### config.mk
export PLATFORM = ihp-sg13g2
export DESIGN_NAME = mem_loader_flat
export DESIGN_NICKNAME = d
export VERILOG_FILES = /design/src/rtl/mem_loader_pkg.sv /design/src/rtl/mem_loader_if.sv /design/src/rtl/mem_loader.sv /design/src/flat_wrapper.sv
export SDC_FILE = /design/constraint.sdc
export NUM_CORES = 1
export LEC_CHECK = 0
export ABC_AREA = 1
export ABC_CLOCK_PERIOD_IN_PS = 2700
export BUFFER_PORTS_ARGS = -buffer_cell sg13g2_buf_2
export CORE_MARGIN = 22
export CORE_UTILIZATION = 60
export CTS_CLUSTER_SIZE = 5
export DETAILED_ROUTE_END_ITERATION = 10
export PLACE_DENSITY_LB_ADDON = 0.08
export SLEW_MARGIN = 15
export SYNTH_ARGS = -nofsm -noshare
export SYNTH_HDL_FRONTEND = slang
export SYNTH_SLANG_ARGS = --single-unit
### constraint.sdc
create_clock -name clk -period 2.7 [get_ports clk]
set_clock_uncertainty 0.2 [all_clocks]
set_input_delay 0.135 -clock clk [delete_from_list [all_inputs] [get_ports clk]]
set_output_delay 0.135 -clock clk [all_outputs]
set_load 0.02 [all_outputs]
### src/rtl/mem_loader_pkg.sv
// Shared definitions for the boot-time memory loader: FSM states, error codes, frame sync byte.
// No logic of its own.
// No flow control.
package mem_loader_pkg;

  typedef enum logic [3:0] {
    ST_IDLE,
    ST_LEN_HI,
    ST_LEN_LO,
    ST_D_HI,
    ST_D_LO,
    ST_CS_HI,
    ST_CS_LO,
    ST_VERIFY,
    ST_DONE,
    ST_ERROR
  } state_e;

  typedef enum logic [1:0] {
    ERR_NONE    = 2'd0,
    ERR_LEN     = 2'd1,
    ERR_CSUM    = 2'd2,
    ERR_TIMEOUT = 2'd3
  } err_e;

  localparam logic [7:0] SYNC_DEFAULT = 8'hA5;

  // Inter-byte timeout only runs while a frame is being received.
  function automatic logic in_frame(state_e s);
    return (s inside {ST_LEN_HI, ST_LEN_LO, ST_D_HI, ST_D_LO, ST_CS_HI, ST_CS_LO});
  endfunction

endpackage

### src/rtl/mem_loader_if.sv
// Byte stream from the serial receiver plus the memory-mapped bus driven during boot.
// No logic; wiring bundle only.
// rx stream has no backpressure; memory bus is fixed-latency read, strobed write.
interface mem_loader_if;
  logic [7:0]  rx_data;
  logic        rx_valid;
  logic [15:0] mem_out;
  logic [15:0] mem_address;
  logic        mem_load;
  logic [15:0] mem_in;

  modport master (
    input  rx_data, rx_valid, mem_out,
    output mem_address, mem_load, mem_in
  );

  modport slave (
    output rx_data, rx_valid, mem_out,
    input  mem_address, mem_load, mem_in
  );
endinterface

### src/rtl/mem_loader.sv
// Loads a framed program image from the rx byte stream into RAM, reads it back to verify the checksum, then releases the CPU.
// Write strobe one cycle after each D_LO byte; verify costs READ_LAT+1 cycles per word.
// No backpressure on rx: bytes arriving during VERIFY are dropped, idle gaps inside a frame are bounded by TIMEOUT.
module mem_loader
  import mem_loader_pkg::*;
#(
  parameter int         RAM_WORDS = 8192,
  parameter int         READ_LAT  = 1,
  parameter int         TIMEOUT   = 1000000,
  parameter logic [7:0] SYNC      = SYNC_DEFAULT
) (
  input  logic         clk,
  input  logic         rst_n,
  mem_loader_if.master bus,
  output logic         cpu_hold,
  output logic         done,
  output logic [1:0]   error
);

  localparam int          TW       = $clog2(TIMEOUT + 1);
  localparam logic [TW-1:0] TMO_LAST = TW'(TIMEOUT - 1);
  localparam logic [1:0]  LAT      = 2'(READ_LAT);
  localparam logic [15:0] MAX_N    = 16'(RAM_WORDS);

  state_e        state_q, state_d;
  logic [7:0]    hi_q, hi_d;
  logic [15:0]   n_q, n_d, k_q, k_d, cs_q, cs_d, rsum_q, rsum_d;
  logic [1:0]    lat_q, lat_d;
  logic [TW-1:0] tmo_q, tmo_d;
  logic [15:0]   mem_address_q, mem_address_d, mem_in_q, mem_in_d;
  logic          mem_load_q, mem_load_d;
  logic          cpu_hold_q, cpu_hold_d, done_q, done_d;
  err_e          error_q, error_d;

  logic [15:0]   word, k_inc, rsum_nx;
  logic          go_end, end_ok;
  err_e          end_err;

  // Next-state, byte assembly, write/verify addressing and timeout.
  always_comb begin
    state_d       = state_q;
    hi_d          = hi_q;
    n_d           = n_q;
    k_d           = k_q;
    cs_d          = cs_q;
    rsum_d        = rsum_q;
    lat_d         = lat_q;
    tmo_d         = '0;
    mem_address_d = mem_address_q;
    mem_in_d      = mem_in_q;
    mem_load_d    = 1'b0;
    cpu_hold_d    = cpu_hold_q;
    done_d        = done_q;
    error_d       = error_q;
    go_end        = 1'b0;
    end_ok        = 1'b0;
    end_err       = ERR_NONE;
    word          = {hi_q, bus.rx_data};
    k_inc         = k_q + 16'd1;
    rsum_nx       = rsum_q + bus.mem_out;

    case (state_q)
      ST_IDLE, ST_DONE, ST_ERROR: begin
        if (bus.rx_valid && bus.rx_data == SYNC) begin
          state_d    = ST_LEN_HI;
          done_d     = 1'b0;
          error_d    = ERR_NONE;
          cpu_hold_d = 1'b1;
          k_d        = '0;
        end
      end
      ST_LEN_HI: if (bus.rx_valid) begin
        hi_d    = bus.rx_data;
        state_d = ST_LEN_LO;
      end
      ST_LEN_LO: if (bus.rx_valid) begin
        n_d = word;
        if (word > MAX_N) begin
          go_end  = 1'b1;
          end_err = ERR_LEN;
        end else if (word == 16'd0) begin
          state_d = ST_CS_HI;
        end else begin
          state_d = ST_D_HI;
        end
      end
      ST_D_HI: if (bus.rx_valid) begin
        hi_d    = bus.rx_data;
        state_d = ST_D_LO;
      end
      ST_D_LO: if (bus.rx_valid) begin
        mem_address_d = k_q;
        mem_in_d      = word;
        mem_load_d    = 1'b1;
        k_d           = k_inc;
        state_d       = (k_inc == n_q) ? ST_CS_HI : ST_D_HI;
      end
      ST_CS_HI: if (bus.rx_valid) begin
        hi_d    = bus.rx_data;
        state_d = ST_CS_LO;
      end
      ST_CS_LO: if (bus.rx_valid) begin
        cs_d   = word;
        k_d    = '0;
        rsum_d = '0;
        lat_d  = '0;
        if (n_q == 16'd0) begin
          // Empty image: the read-back sum is trivially zero.
          go_end  = 1'b1;
          end_ok  = (word == 16'd0);
          end_err = ERR_CSUM;
        end else begin
          state_d       = ST_VERIFY;
          mem_address_d = '0;
        end
      end
      ST_VERIFY: begin
        if (lat_q == LAT) begin
          rsum_d = rsum_nx;
          k_d    = k_inc;
          lat_d  = '0;
          if (k_inc == n_q) begin
            go_end  = 1'b1;
            end_ok  = (rsum_nx == cs_q);
            end_err = ERR_CSUM;
          end else begin
            mem_address_d = k_inc;
          end
        end else begin
          lat_d = lat_q + 2'd1;
        end
      end
      default: state_d = ST_IDLE;
    endcase

    // Idle gap counter; any received byte restarts it.
    if (in_frame(state_q) && !bus.rx_valid) begin
      if (tmo_q == TMO_LAST) begin
        go_end  = 1'b1;
        end_ok  = 1'b0;
        end_err = ERR_TIMEOUT;
      end else begin
        tmo_d = tmo_q + 1'b1;
      end
    end

    if (go_end) begin
      mem_address_d = '0;
      if (end_ok) begin
        state_d    = ST_DONE;
        done_d     = 1'b1;
        cpu_hold_d = 1'b0;
      end else begin
        state_d    = ST_ERROR;
        error_d    = end_err;
        done_d     = 1'b0;
        cpu_hold_d = 1'b1;
      end
    end
  end

  // State and registered bus outputs.
  always_ff @(posedge clk or negedge rst_n) begin
    if (!rst_n) begin
      state_q       <= ST_IDLE;
      hi_q          <= '0;
      n_q           <= '0;
      k_q           <= '0;
      cs_q          <= '0;
      rsum_q        <= '0;
      lat_q         <= '0;
      tmo_q         <= '0;
      mem_address_q <= '0;
      mem_in_q      <= '0;
      mem_load_q    <= 1'b0;
      cpu_hold_q    <= 1'b1;
      done_q        <= 1'b0;
      error_q       <= ERR_NONE;
    end else begin
      state_q       <= state_d;
      hi_q          <= hi_d;
      n_q           <= n_d;
      k_q           <= k_d;
      cs_q          <= cs_d;
      rsum_q        <= rsum_d;
      lat_q         <= lat_d;
      tmo_q         <= tmo_d;
      mem_address_q <= mem_address_d;
      mem_in_q      <= mem_in_d;
      mem_load_q    <= mem_load_d;
      cpu_hold_q    <= cpu_hold_d;
      done_q        <= done_d;
      error_q       <= error_d;
    end
  end

  assign bus.mem_address = mem_address_q;
  assign bus.mem_in      = mem_in_q;
  assign bus.mem_load    = mem_load_q;
  assign cpu_hold        = cpu_hold_q;
  assign done            = done_q;
  assign error           = error_q;

endmodule
### src/flat_wrapper.sv
// flat-port wrapper written by rule: the top's interface ports become plain ports
module mem_loader_flat import mem_loader_pkg::*;
#(
  parameter int         RAM_WORDS = 8192,
  parameter int         READ_LAT  = 1,
  parameter int         TIMEOUT   = 1000000,
  parameter logic [7:0] SYNC      = SYNC_DEFAULT
)
  (clk, rst_n, cpu_hold, done, error, bus_rx_data, bus_rx_valid, bus_mem_out, bus_mem_address, bus_mem_load, bus_mem_in);
  mem_loader_if bus_i ();
  input  logic clk;
  input  logic rst_n;
  output logic cpu_hold;
  output logic done;
  output logic [1:0] error;
  input wire logic [$bits(bus_i.rx_data)-1:0] bus_rx_data;
  input wire logic [$bits(bus_i.rx_valid)-1:0] bus_rx_valid;
  input wire logic [$bits(bus_i.mem_out)-1:0] bus_mem_out;
  output wire logic [$bits(bus_i.mem_address)-1:0] bus_mem_address;
  output wire logic [$bits(bus_i.mem_load)-1:0] bus_mem_load;
  output wire logic [$bits(bus_i.mem_in)-1:0] bus_mem_in;
  assign bus_i.rx_data = bus_rx_data;
  assign bus_i.rx_valid = bus_rx_valid;
  assign bus_i.mem_out = bus_mem_out;
  assign bus_mem_address = bus_i.mem_address;
  assign bus_mem_load = bus_i.mem_load;
  assign bus_mem_in = bus_i.mem_in;
  mem_loader #(.RAM_WORDS(RAM_WORDS), .READ_LAT(READ_LAT), .TIMEOUT(TIMEOUT), .SYNC(SYNC)) u_core (.clk(clk), .rst_n(rst_n), .bus(bus_i), .cpu_hold(cpu_hold), .done(done), .error(error));
endmodule
# --- After elaboration in Yosys (flattened, before gate mapping) ---
# Cells that the tools add are included.
op_classes:
  bitwise_logic: 0
  div_mod_pow: 0
  n_lt_le_gt_ge: 1
  eq_ne: 30
  muxes: 72
  addsub: 4
  n_shift: 0
  reduce_logical: 24
  multipliers: 0
ops:
  columns: ["cell", "count"]
  rows:
  - ["$mux W16", 11]
  - ["$pmux W16 S4", 1]
  - ["$pmux W16 S3", 1]
  - ["$mux W20", 2]
  - ["$mux W4", 10]
  - ["$eq A16 B16 Y1", 2]
  - ["$logic_not A16 Y1", 2]
  - ["$pmux W16 S2", 1]
  - ["$pmux W4 S8", 1]
  - ["$ne A3 B2 Y1 const B", 9]
  - ["$mux W1", 26]
  - ["$mux W2", 13]
  - ["$add A20 B1 Y20 const B", 1]
  - ["$eq A20 B20 Y1 const B", 1]
  - ["$add A16 B1 Y16 const B", 1]
  - ["$add A16 B16 Y16", 1]
  - ["$eq A4 B3 Y1 const B", 4]
  - ["$gt A16 B14 Y1 const B", 1]
  - ["$reduce_and A2 Y1", 6]
  - ["$reduce_and A10 Y1", 1]
  - ["$eq A4 B2 Y1 const B", 2]
  - ["$eq A4 B4 Y1 const B", 2]
  - ["$eq A8 B8 Y1 const B", 1]
  - ["$reduce_bool A4 Y1", 2]
  - ["other kinds (20)", 29]
word_totals:
  latch_bits: 0
  rom_bits: 0
  ramBits: 0
  reg_bits: 135
  memories: 0

# --- Logic depth before layout (Yosys ltp) ---
# Gate-level depths: netlist (run 1).
depth:
  ltp_word: 9
  mapped_depth: 28

# --- Worst setup path after synthesis (run 1) ---
# Ideal clock, no wire load.
synth_timing:
  path_type: "register to register"
  startpoint: "reg u_core.k_q[0]"
  endpoint: "reg u_core.mem_address_q[10], in the netlist u_core.bus.mem_address[10]"
  n_path_buf: 3
  path_slack_ps: 315
  arrival_time_ps: 2059
  period_less_slack_ps: 2385
  path_stages_with_launch: 22
  cell_sequence: "dfrbpq_1 > buf_8 > nand3_1 > buf_4 > nor3_2 > nand4_1 > nor3_2 > nand3_1 > nor3_2 > xnor2_1 > xnor2_1 > nand3_1 > nor2_2 > nand2b_2 > o21ai_1 > nor2b_2 > nand2b_2 > nand2_2 > inv_8 > buf_16 > nand3_1 > o21ai_1"
synth_via:
  elab_chain_cells: 9
  word_cells_on_any_way: 18
synth_rtl:
  columns: ["element", "line_no", "text"]
  rows:
  - ["start: declaration", "mem_loader.sv:27", "logic [15:0] n_q, n_d, k_q, k_d, cs_q, cs_d, rsum_q, rsum_d;"]
  - ["start signal: assignment", "mem_loader.sv:183", "k_q <= k_d;"]
  - ["$add A16 B1 Y16 (*)", "mem_loader.sv:59", "k_inc = k_q + 16'd1;"]
  - ["$eq A16 B16 Y1", "mem_loader.sv:122", "if (k_inc == n_q) begin"]
  - ["$mux W1", "mem_loader.sv:122", null]
  - ["$mux W1", "mem_loader.sv:118", "if (lat_q == LAT) begin"]
  - ["$pmux W1 S3", "mem_loader.sv:62", "case (state_q)"]
  - ["$mux W1", "mem_loader.sv:138", "if (tmo_q == TMO_LAST) begin"]
  - ["$mux W1", "mem_loader.sv:137", "if (in_frame(state_q) && !bus.rx_valid) begin"]
  - ["$ne A3 B2 Y1 (no source line) (tied with other cells)", null, null]
  - ["$reduce_and A6 Y1 (no source line)", null, null]
  - ["end signal: assignment", "mem_loader.sv:188", "mem_address_q <= mem_address_d;"]
  - ["end: declaration", "mem_loader.sv:30", "logic [15:0] mem_address_q, mem_address_d, mem_in_q, mem_in_d;"]
# Mark *: on every way between the ends. The rest lies on a longest branch, timed or not. The select of a mux whose other input is x is not followed.
# A chain may end at the register's enable or synchronous reset.

# --- Worst setup path in the final report (run 1) ---
layout_timing:
  startpoint: "reg u_core.k_q[2]"
  endpoint: "reg u_core.error_q[1], in the netlist u_core.error[1]"
layout_via:
  elab_chain_cells: 9
  word_cells_on_any_way: 19
layout_rtl:
  columns: ["element", "line_no", "text"]
  rows:
  - ["$add A16 B1 Y16 (*)", "mem_loader.sv:59", null]
  - ["$eq A16 B16 Y1 (*)", "mem_loader.sv:122", null]
  - ["$mux W2 or $mux W1 (tied branches)", "mem_loader.sv:122", null]
  - ["$mux W2 or $mux W1 (tied branches)", "mem_loader.sv:118", null]
  - ["$pmux W2 S3 or $pmux W1 S2 (tied branches)", "mem_loader.sv:62", null]
  - ["$mux W2 or $mux W1 (tied branches)", "mem_loader.sv:138", null]
  - ["$mux W2 or $mux W1 (tied branches)", "mem_loader.sv:137", null]
  - ["$mux W2", "mem_loader.sv:149", "if (end_ok) begin"]
  - ["$mux W2 (*)", "mem_loader.sv:147", "if (go_end) begin"]
  - ["via u_core.error_d[1]", "mem_loader.sv:33", "err_e error_q, error_d;"]
  - ["end signal: assignment", "mem_loader.sv:193", "error_q <= error_d;"]
  - ["end: declaration", "mem_loader.sv:33", null]
# Mark *: on every way through the listed nets, which the timed path passes. The rest lies on a longest branch.

==> flow_summary.yaml, run 1 <==
status:
  outcome: "finished with violations"
  violations: "fanout limit, setup timing"
detailed_routing:
  drc: 0
  drtAntennaViolNets: 0
  drt_iter0_markers: 359
  wl_metal4_um: 709
  wirelength_um: 26490
  routed.top_layer: "Metal4"
  via_per_inst: 6.034
  metal3_length_um: 11450
  detail_route.wl_per_cell_um: 23.49
  drt-pass1-iter-count: 5
  vias: 6806
  wl_metal2_um: 14340
sta:
  slew_viol_final: 0
  rsz0062_at_grt: "yes"
  relSlewSlack_pct: 73.72
  setup-tns-final_ns: -0.06854
  post-route-min-period_ns: 2.750
  hold_ws_ns: 0.01457
  setup_viol: 2
  fmax_ghz: 0.3637
  setup_ws_ns: -0.04962
  hold_violations: 0
  fanout_violations: 1
  fin_crit_sh_pct: 101.8
  tightest_slew_ns: 0.6590
global_routing:
  overflow: 0
  grt_pass1_wl_um: 42260
  antenna_found_initial: 0
  grt_max_degree: 17
  grt_pass1_vias: 6739
  track_usage_pct: 9.759
final_layout:
  nNetsFinal: 1150
  area_delta_synth_final_pct: 21.55
  n_fill_cell: 968
  ff_latch_area_mm2: 0.006619
  final_cell_mix: "197 x nand2_1, 132 x dfrbpq_1, 118 x inv_1, 99 x o21ai_1, 98 x nor2_1"
  layout_commonest_cell: "nand2_1"
  multi_input_area_mm2: 0.005732
  drive_above_1_share_pct: 13.83
  diodes: 0
  stdcell_count: 1128
yosys:
  ys_seq_area_share_pct: 49.95
  netlist_top_cells_area: "dfrbpq_1 50%, nand2_1 11%, o21ai_1 6.8%, nor2_1 5.5%, inv_1 4.6%"
  syn_inst: 931
  synth_fp_nets: 958
  synth_xor_area_share_pct: 3.837
  ys.flop_type: "dfrbpq_1"
  synth-compound-area-share_pct: 10.23
  syn_area_per_cell_um2: 14.22
  synth.mux.area_fraction_pct: 0.4111
  synth_top_cell_area_share_pct: 49.95
  yosysTopAreaCell: "dfrbpq_1"
  ys_types: 32
  synth-simple-area-share_pct: 28.32
  synth_comb_area_leader: "simple AND/OR/NAND/NOR gates"
  synth-seq-cells: 135
  ys.warnings.count: 1
  synth.cell_area_mm2: 0.01324
floorplan:
  die_area_mm2: 0.03708
  dieHeight_um: 192.6
  nWellTaps: 0
  coreArea_mm2: 0.02187
  fp-row-count: 39
  io_pins: 64
  dieWidth_um: 192.6
  initial_utilization_pct: 60.56
flow_run:
  maxCapViolCount: 0
clock_network:
  cts_tree: "done"
  cts_buffers: 49
  clk_latency_ns: 0.37
  clk_pin_slew_ns: 0.02
  clockRootBuffer: "buf_8"
  cts_buffer_depth: 3
  cts.sinks: 135
  htree_levels: 5
power_and_ir_drop:
  p_total_uw: 8131
  ir_worst_vdd_v: 0.007716
  p_leak_uw: 0.4735
  powerDensity_mw_per_mm2: 505.1
place:
  dpl.hpwl_um: 19480
  place.gp.congestion: 0.5189
  portBuffers: 63
  place_inst: 1036
worst_setup_path:
  crit_fanout: 4
  crit_required_ns: 2.75
  end_kind: "flop"
  crit_path_start_kind: "flop"
  cp.arrival_ns: 2.80
  setup.worst_path.class: "reg -> reg"
worst_hold_path:
  hp-class: "in -> reg"
==> power breakdown <==
| part | total, µW | switching (µW) | internal, µW |
|---|---|---|---|
| clock | 2500 | 738 | 1760 |
| sequential | 3800 | 271 | 3530 |
| combinational | 1830 | 1110 | 723 |
| total | 8130 | 2120 | 6010 |
==> per-layer routing <==
layer   up-vias  track usage [%]
Metal1     3487                -
Metal2     3144            24.97
Metal3      175            15.16
Metal4        0          0.04899
Metal5        -                0
==> flip-flops by register name, summed over array words and instances, names as in the netlist <==
register / count
u_core.bus.mem_address: 16
u_core.bus.mem_in: 16
u_core.bus.mem_load: 1
u_core.cpu_hold: 1
u_core.cs_q: 16
u_core.done: 1
u_core.error: 2
u_core.hi_q: 8
u_core.k_q: 16
u_core.lat_q: 2
u_core.n_q: 16
u_core.rsum_q: 16
u_core.state_q: 4
u_core.tmo_q: 20
==> synthesized netlist by cell type, types with 5 or more instances <==
master / number
or2_1: 5
dfrbpq_1: 135
nand2b_1: 18
and2_1: 8
buf_1: 21
xor2_1: 13
nor4_1: 6
nor3_1: 31
xnor2_1: 22
nor2_1: 101
nand3_1: 55
inv_1: 113
nand4_1: 10
a21oi_1: 44
o21ai_1: 99
nand2_1: 209
nor2b_1: 9
==> final timing paths <==
| path | depth (start not counted) | start | slack [ns] | end |
|---|---|---|---|---|
| setup reg to reg | 19 | u_core.k_q[2]$_DFFE_PN0P_ | -0.05 | u_core.error[1]$_DFF_PN0_ |
| hold / removal | 5 | bus_mem_out[6] | 0.01 | u_core.rsum_q[7]$_DFFE_PN0P_ |
| min in group asynchronous | 2 | rst_n | 0.19 | u_core.k_q[12]$_DFFE_PN0P_ |
| max in group asynchronous | 5 | rst_n | 1.33 | u_core.rsum_q[12]$_DFFE_PN0P_ |
| setup / recovery | 19 | u_core.k_q[2]$_DFFE_PN0P_ | -0.05 | u_core.error[1]$_DFF_PN0_ |
| hold reg to reg | 2 | u_core.lat_q[1]$_DFFE_PN0P_ | 0.07 | u_core.lat_q[1]$_DFFE_PN0P_ |
==> through the flow <==
step | area (µm²) | setup WS (ns) | utilization (%)
floorplan | 13240 | 0.3149 | -
global placement | 14010 | 0.04075 | 64.09
detailed placement | 14010 | -0.08348 | 64.09
CTS | 15900 | 0.02777 | 72.71
finish | 16100 | -0.04962 | 73.61
global route | 16100 | -0.2510 | 73.61
==> layout make-up <==
cell class	count	share of cell area (%)
Clock buffer	49	9.345
Inverter	115	4.024
Timing Repair Buffer	170	9.661
Sequential cell	135	41.12
Multi-Input combinational cell	652	35.61
Clock inverter	7	0.2367
==> worst max-delay path, cell delays in order (launching register included) <==
cell and delay (ns):
dfrbpq_2 0.19, nand3_1 0.15, nor3_2 0.14, nand4_1 0.17
nor3_2 0.16, nand3_1 0.16, nor3_2 0.16, nand3_1 0.16
nand2_2 0.07, nand2_2 0.05, nand2_2 0.03, nand3_1 0.15
buf_2 0.13, nor3_2 0.13, nand4_1 0.16, nor3_1 0.13
nand2_1 0.10, and2_2 0.11, nand2_1 0.04, nand2_1 0.05
==> repair_timing <==
action	CTS	global route
pin swaps	1	18
setup buffers	1	16
hold buffers	20	0
resized for setup	1	30
endpoints found under the hold margin	53	0
setup endpoints to repair	11	28
==> logic make-up (layout without fill, tap and decap cells) <==
kind of cell / Yosys count / in the layout
and+or+nand+nor: 466 / 466
buffers and inverters: 144 / 341
DFF: 135 / 135
AOI/OAI and AO/OA: 148 / 148
muxes: 3 / 3
xor gates and xnor gates: 35 / 35
No activity file was read; power rests on OpenSTA's default activity.
==> run 2, diff against run 1 <==
Settings changed: CORE_UTILIZATION 60 to 61, CTS_BUF_LIST from default to sg13g2_buf_2 sg13g2_buf_4 sg13g2_buf_8, RECOVER_POWER from default to 100.
==> flow_summary.yaml, run 2 (synthesis gave the netlist of run 1 again) <==
detailed_routing:
  wirelength_um: 26160
  detail_route.wl_per_cell_um: 23.15
  drtAntennaViolNets: 0
  via_per_inst: 5.952
  vias: 6726
  drc: 0
  drt-pass1-iter-count: 4
  drt_iter0_markers: 344
worst_setup_path:
  worst_path_largest_cell_delay_ns: 0.19
  setup.worst_path.class: "reg -> reg"
  crit_path_start_kind: "flop"
  worst-r2r-cell-count: 20
  slowest_stage: "nand3_1"
  r2r_slack_ns: -0.08
  path_common_cell: "nand3_1"
  path_cells: "nand3_1 -> buf_2 -> nor3_2 -> nand4_1 -> nor3_2 -> nand3_1 -> nor3_2 -> nand3_1 -> nand2_2 -> nand2_1 -> nand2_1 -> nand3_1 -> nor2_2 -> nand2b_2 -> o21ai_1 -> nor2b_2 -> buf_8 -> o21ai_1 -> nand3_1 -> o21ai_1"
  r2r-start: "u_core.k_q[1]$_DFFE_PN0P_"
  crit_fanout: 7
  crit_required_ns: 2.66
  end_kind: "flop"
  r2r-end: "u_core.state_q[1]$_DFFE_PN0P_"
  cp.arrival_ns: 2.74
place:
  portBuffers: 63
  place.gp.congestion: 0.5315
  dpl.hpwl_um: 19830
  dpl_cell_area_mm2: 0.01406
  pre_cts_slack_ns: -0.1160
floorplan:
  die_area_mm2: 0.03661
  initial_utilization_pct: 62.76
  coreArea_mm2: 0.02110
  dieHeight_um: 191.3
  fp-row-count: 38
  nWellTaps: 0
  io_pins: 64
  dieWidth_um: 191.3
status:
  outcome: "finished with violations"
  violations: "fanout limit, setup timing"
power_and_ir_drop:
  p_leak_uw: 0.4299
  powerDensity_mw_per_mm2: 486.9
  ir_worst_vdd_v: 0.005508
global_routing:
  grt_max_degree: 17
  grt_pass1_wl_um: 41610
  grt_pass1_vias: 6686
  track_usage_pct: 9.620
  overflow: 0
  antenna_found_initial: 0
sta:
  fmax_ghz: 0.3591
  setup_ws_ns: -0.08465
  setup-tns-final_ns: -0.4428
  tightest_slew_ns: 0.5022
  hold_violations: 0
  fanout_violations: 1
  relSlewSlack_pct: 79.97
  slew_viol_final: 0
  rsz0062_at_grt: "yes"
  setup_viol: 18
  post-route-min-period_ns: 2.785
  fin_crit_sh_pct: 103.1
final_layout:
  largest-register: "u_core.tmo_q"
  nNetsFinal: 1152
  largest_register_ffs: 20
  final_cell_mix: "202 x nand2_1, 133 x dfrbpq_1, 122 x buf_1, 120 x inv_1"
  drive_above_1_share_pct: 10.35
  final_area_mm2: 0.01565
  layout_commonest_cell: "nand2_1"
  n_fill_cell: 999
  diodes: 0
  area_delta_synth_final_pct: 18.16
clock_network:
  cts_buffer_depth: 3
  cts.sinks: 135
  clockRootBuffer: "buf_8"
  htree_levels: 5
  cts_tree: "done"
  cts_buffers: 49
  clk_latency_ns: 0.30
  clk_pin_slew_ns: 0.03
worst_hold_path:
  hp-start: "bus_mem_out[14]"
  hp-class: "in -> reg"
  hold_path_end: "u_core.rsum_q[14]$_DFFE_PN0P_"
  whs_path_depth: 5
flow_run:
  maxCapViolCount: 0
==> run 2: changes by cell type in the layout (fill, tap and decap cells not counted), sizes merged <==
cell,before,now
buf,199,210
dlygate4sd3,20,11
==> run 2: cell type report <==
| class | instances | area (µm²) | share of cell area [%] |
|---|---|---|---|
| flip-flops and latches | 135 | 6617 | 42.29 |
| multi-input cells | 652 | 5728 | 36.61 |
| repair buffers | 172 | 1462 | 9.347 |
| clock buffers | 49 | 1156 | 7.387 |
| inverters | 115 | 644.1 | 4.117 |
| clock inverters | 7 | 38.10 | 0.2435 |
==> run 2: metal layers <==
metal   up-vias  routed length [µm]  track usage (%)
Metal1     3489                   -                -
Metal2     3081               14280            24.61
Metal3      149               11200            14.97
Metal4        7                 618                0
Metal5        -                  57                0
==> run 2: worst max path at each step <==
stage	from	endpoint	slack [ns]	depth (start not counted)
4_1_cts	u_core.k_q[2]$_DFFE_PN0P_	u_core.bus.mem_address[14]$_DFFE_PN0P_	0.009	21
2_1_floorplan	u_core.k_q[0]$_DFFE_PN0P_	u_core.bus.mem_address[10]$_DFFE_PN0P_	0.31	21
3_3_place_gp	u_core.k_q[2]$_DFFE_PN0P_	u_core.error[1]$_DFF_PN0_	0.04	19
3_5_place_dp	u_core.k_q[2]$_DFFE_PN0P_	u_core.error[1]$_DFF_PN0_	-0.12	19
5_1_grt	u_core.k_q[1]$_DFFE_PN0P_	u_core.state_q[1]$_DFFE_PN0P_	-0.27	20
6_report	u_core.k_q[1]$_DFFE_PN0P_	u_core.state_q[1]$_DFFE_PN0P_	-0.08	20
==> run 2: critical path: cells and delay by family, from the launching register on <==
kind	cells	cell delay, ns
AOI/OAI and AO/OA	3	0.27
and+or+nand+nor	15	1.79
buffers and inverters	2	0.19
DFF	1	0.18
==> run 2: stage by stage <==
| step | power, µW | instances | hold WS, ns | utilization (%) |
|---|---|---|---|---|
| after floorplan | 5009 | 931 | 0.03201 | - |
| after global placement | 5465 | 1042 | 0.05473 | 66.65 |
| after detailed placement | 5540 | 1042 | 0.06499 | 66.65 |
| after CTS | 7545 | 1111 | 0.01612 | 73.26 |
| after global routing | 7957 | 1130 | 0.01998 | 74.16 |
| final | 7617 | 1130 | 0.03032 | 74.16 |
==> run 2: what timing repair did <==
| action | 4_1_cts | 5_1_grt |
|---|---|---|
| setup buffers | 2 | 19 |
| hold endpoints to repair | 38 | 0 |
| endpoints found under the setup margin | 15 | 26 |
| hold buffers | 11 | 0 |
| gates resized for setup | 1 | 37 |
| pin swaps | 2 | 18 |
==> run 2: power by group <==
part	total, µW	internal, µW	switching (µW)
clock network	2000	1330	664
logic	1820	699	1120
registers	3800	3530	273
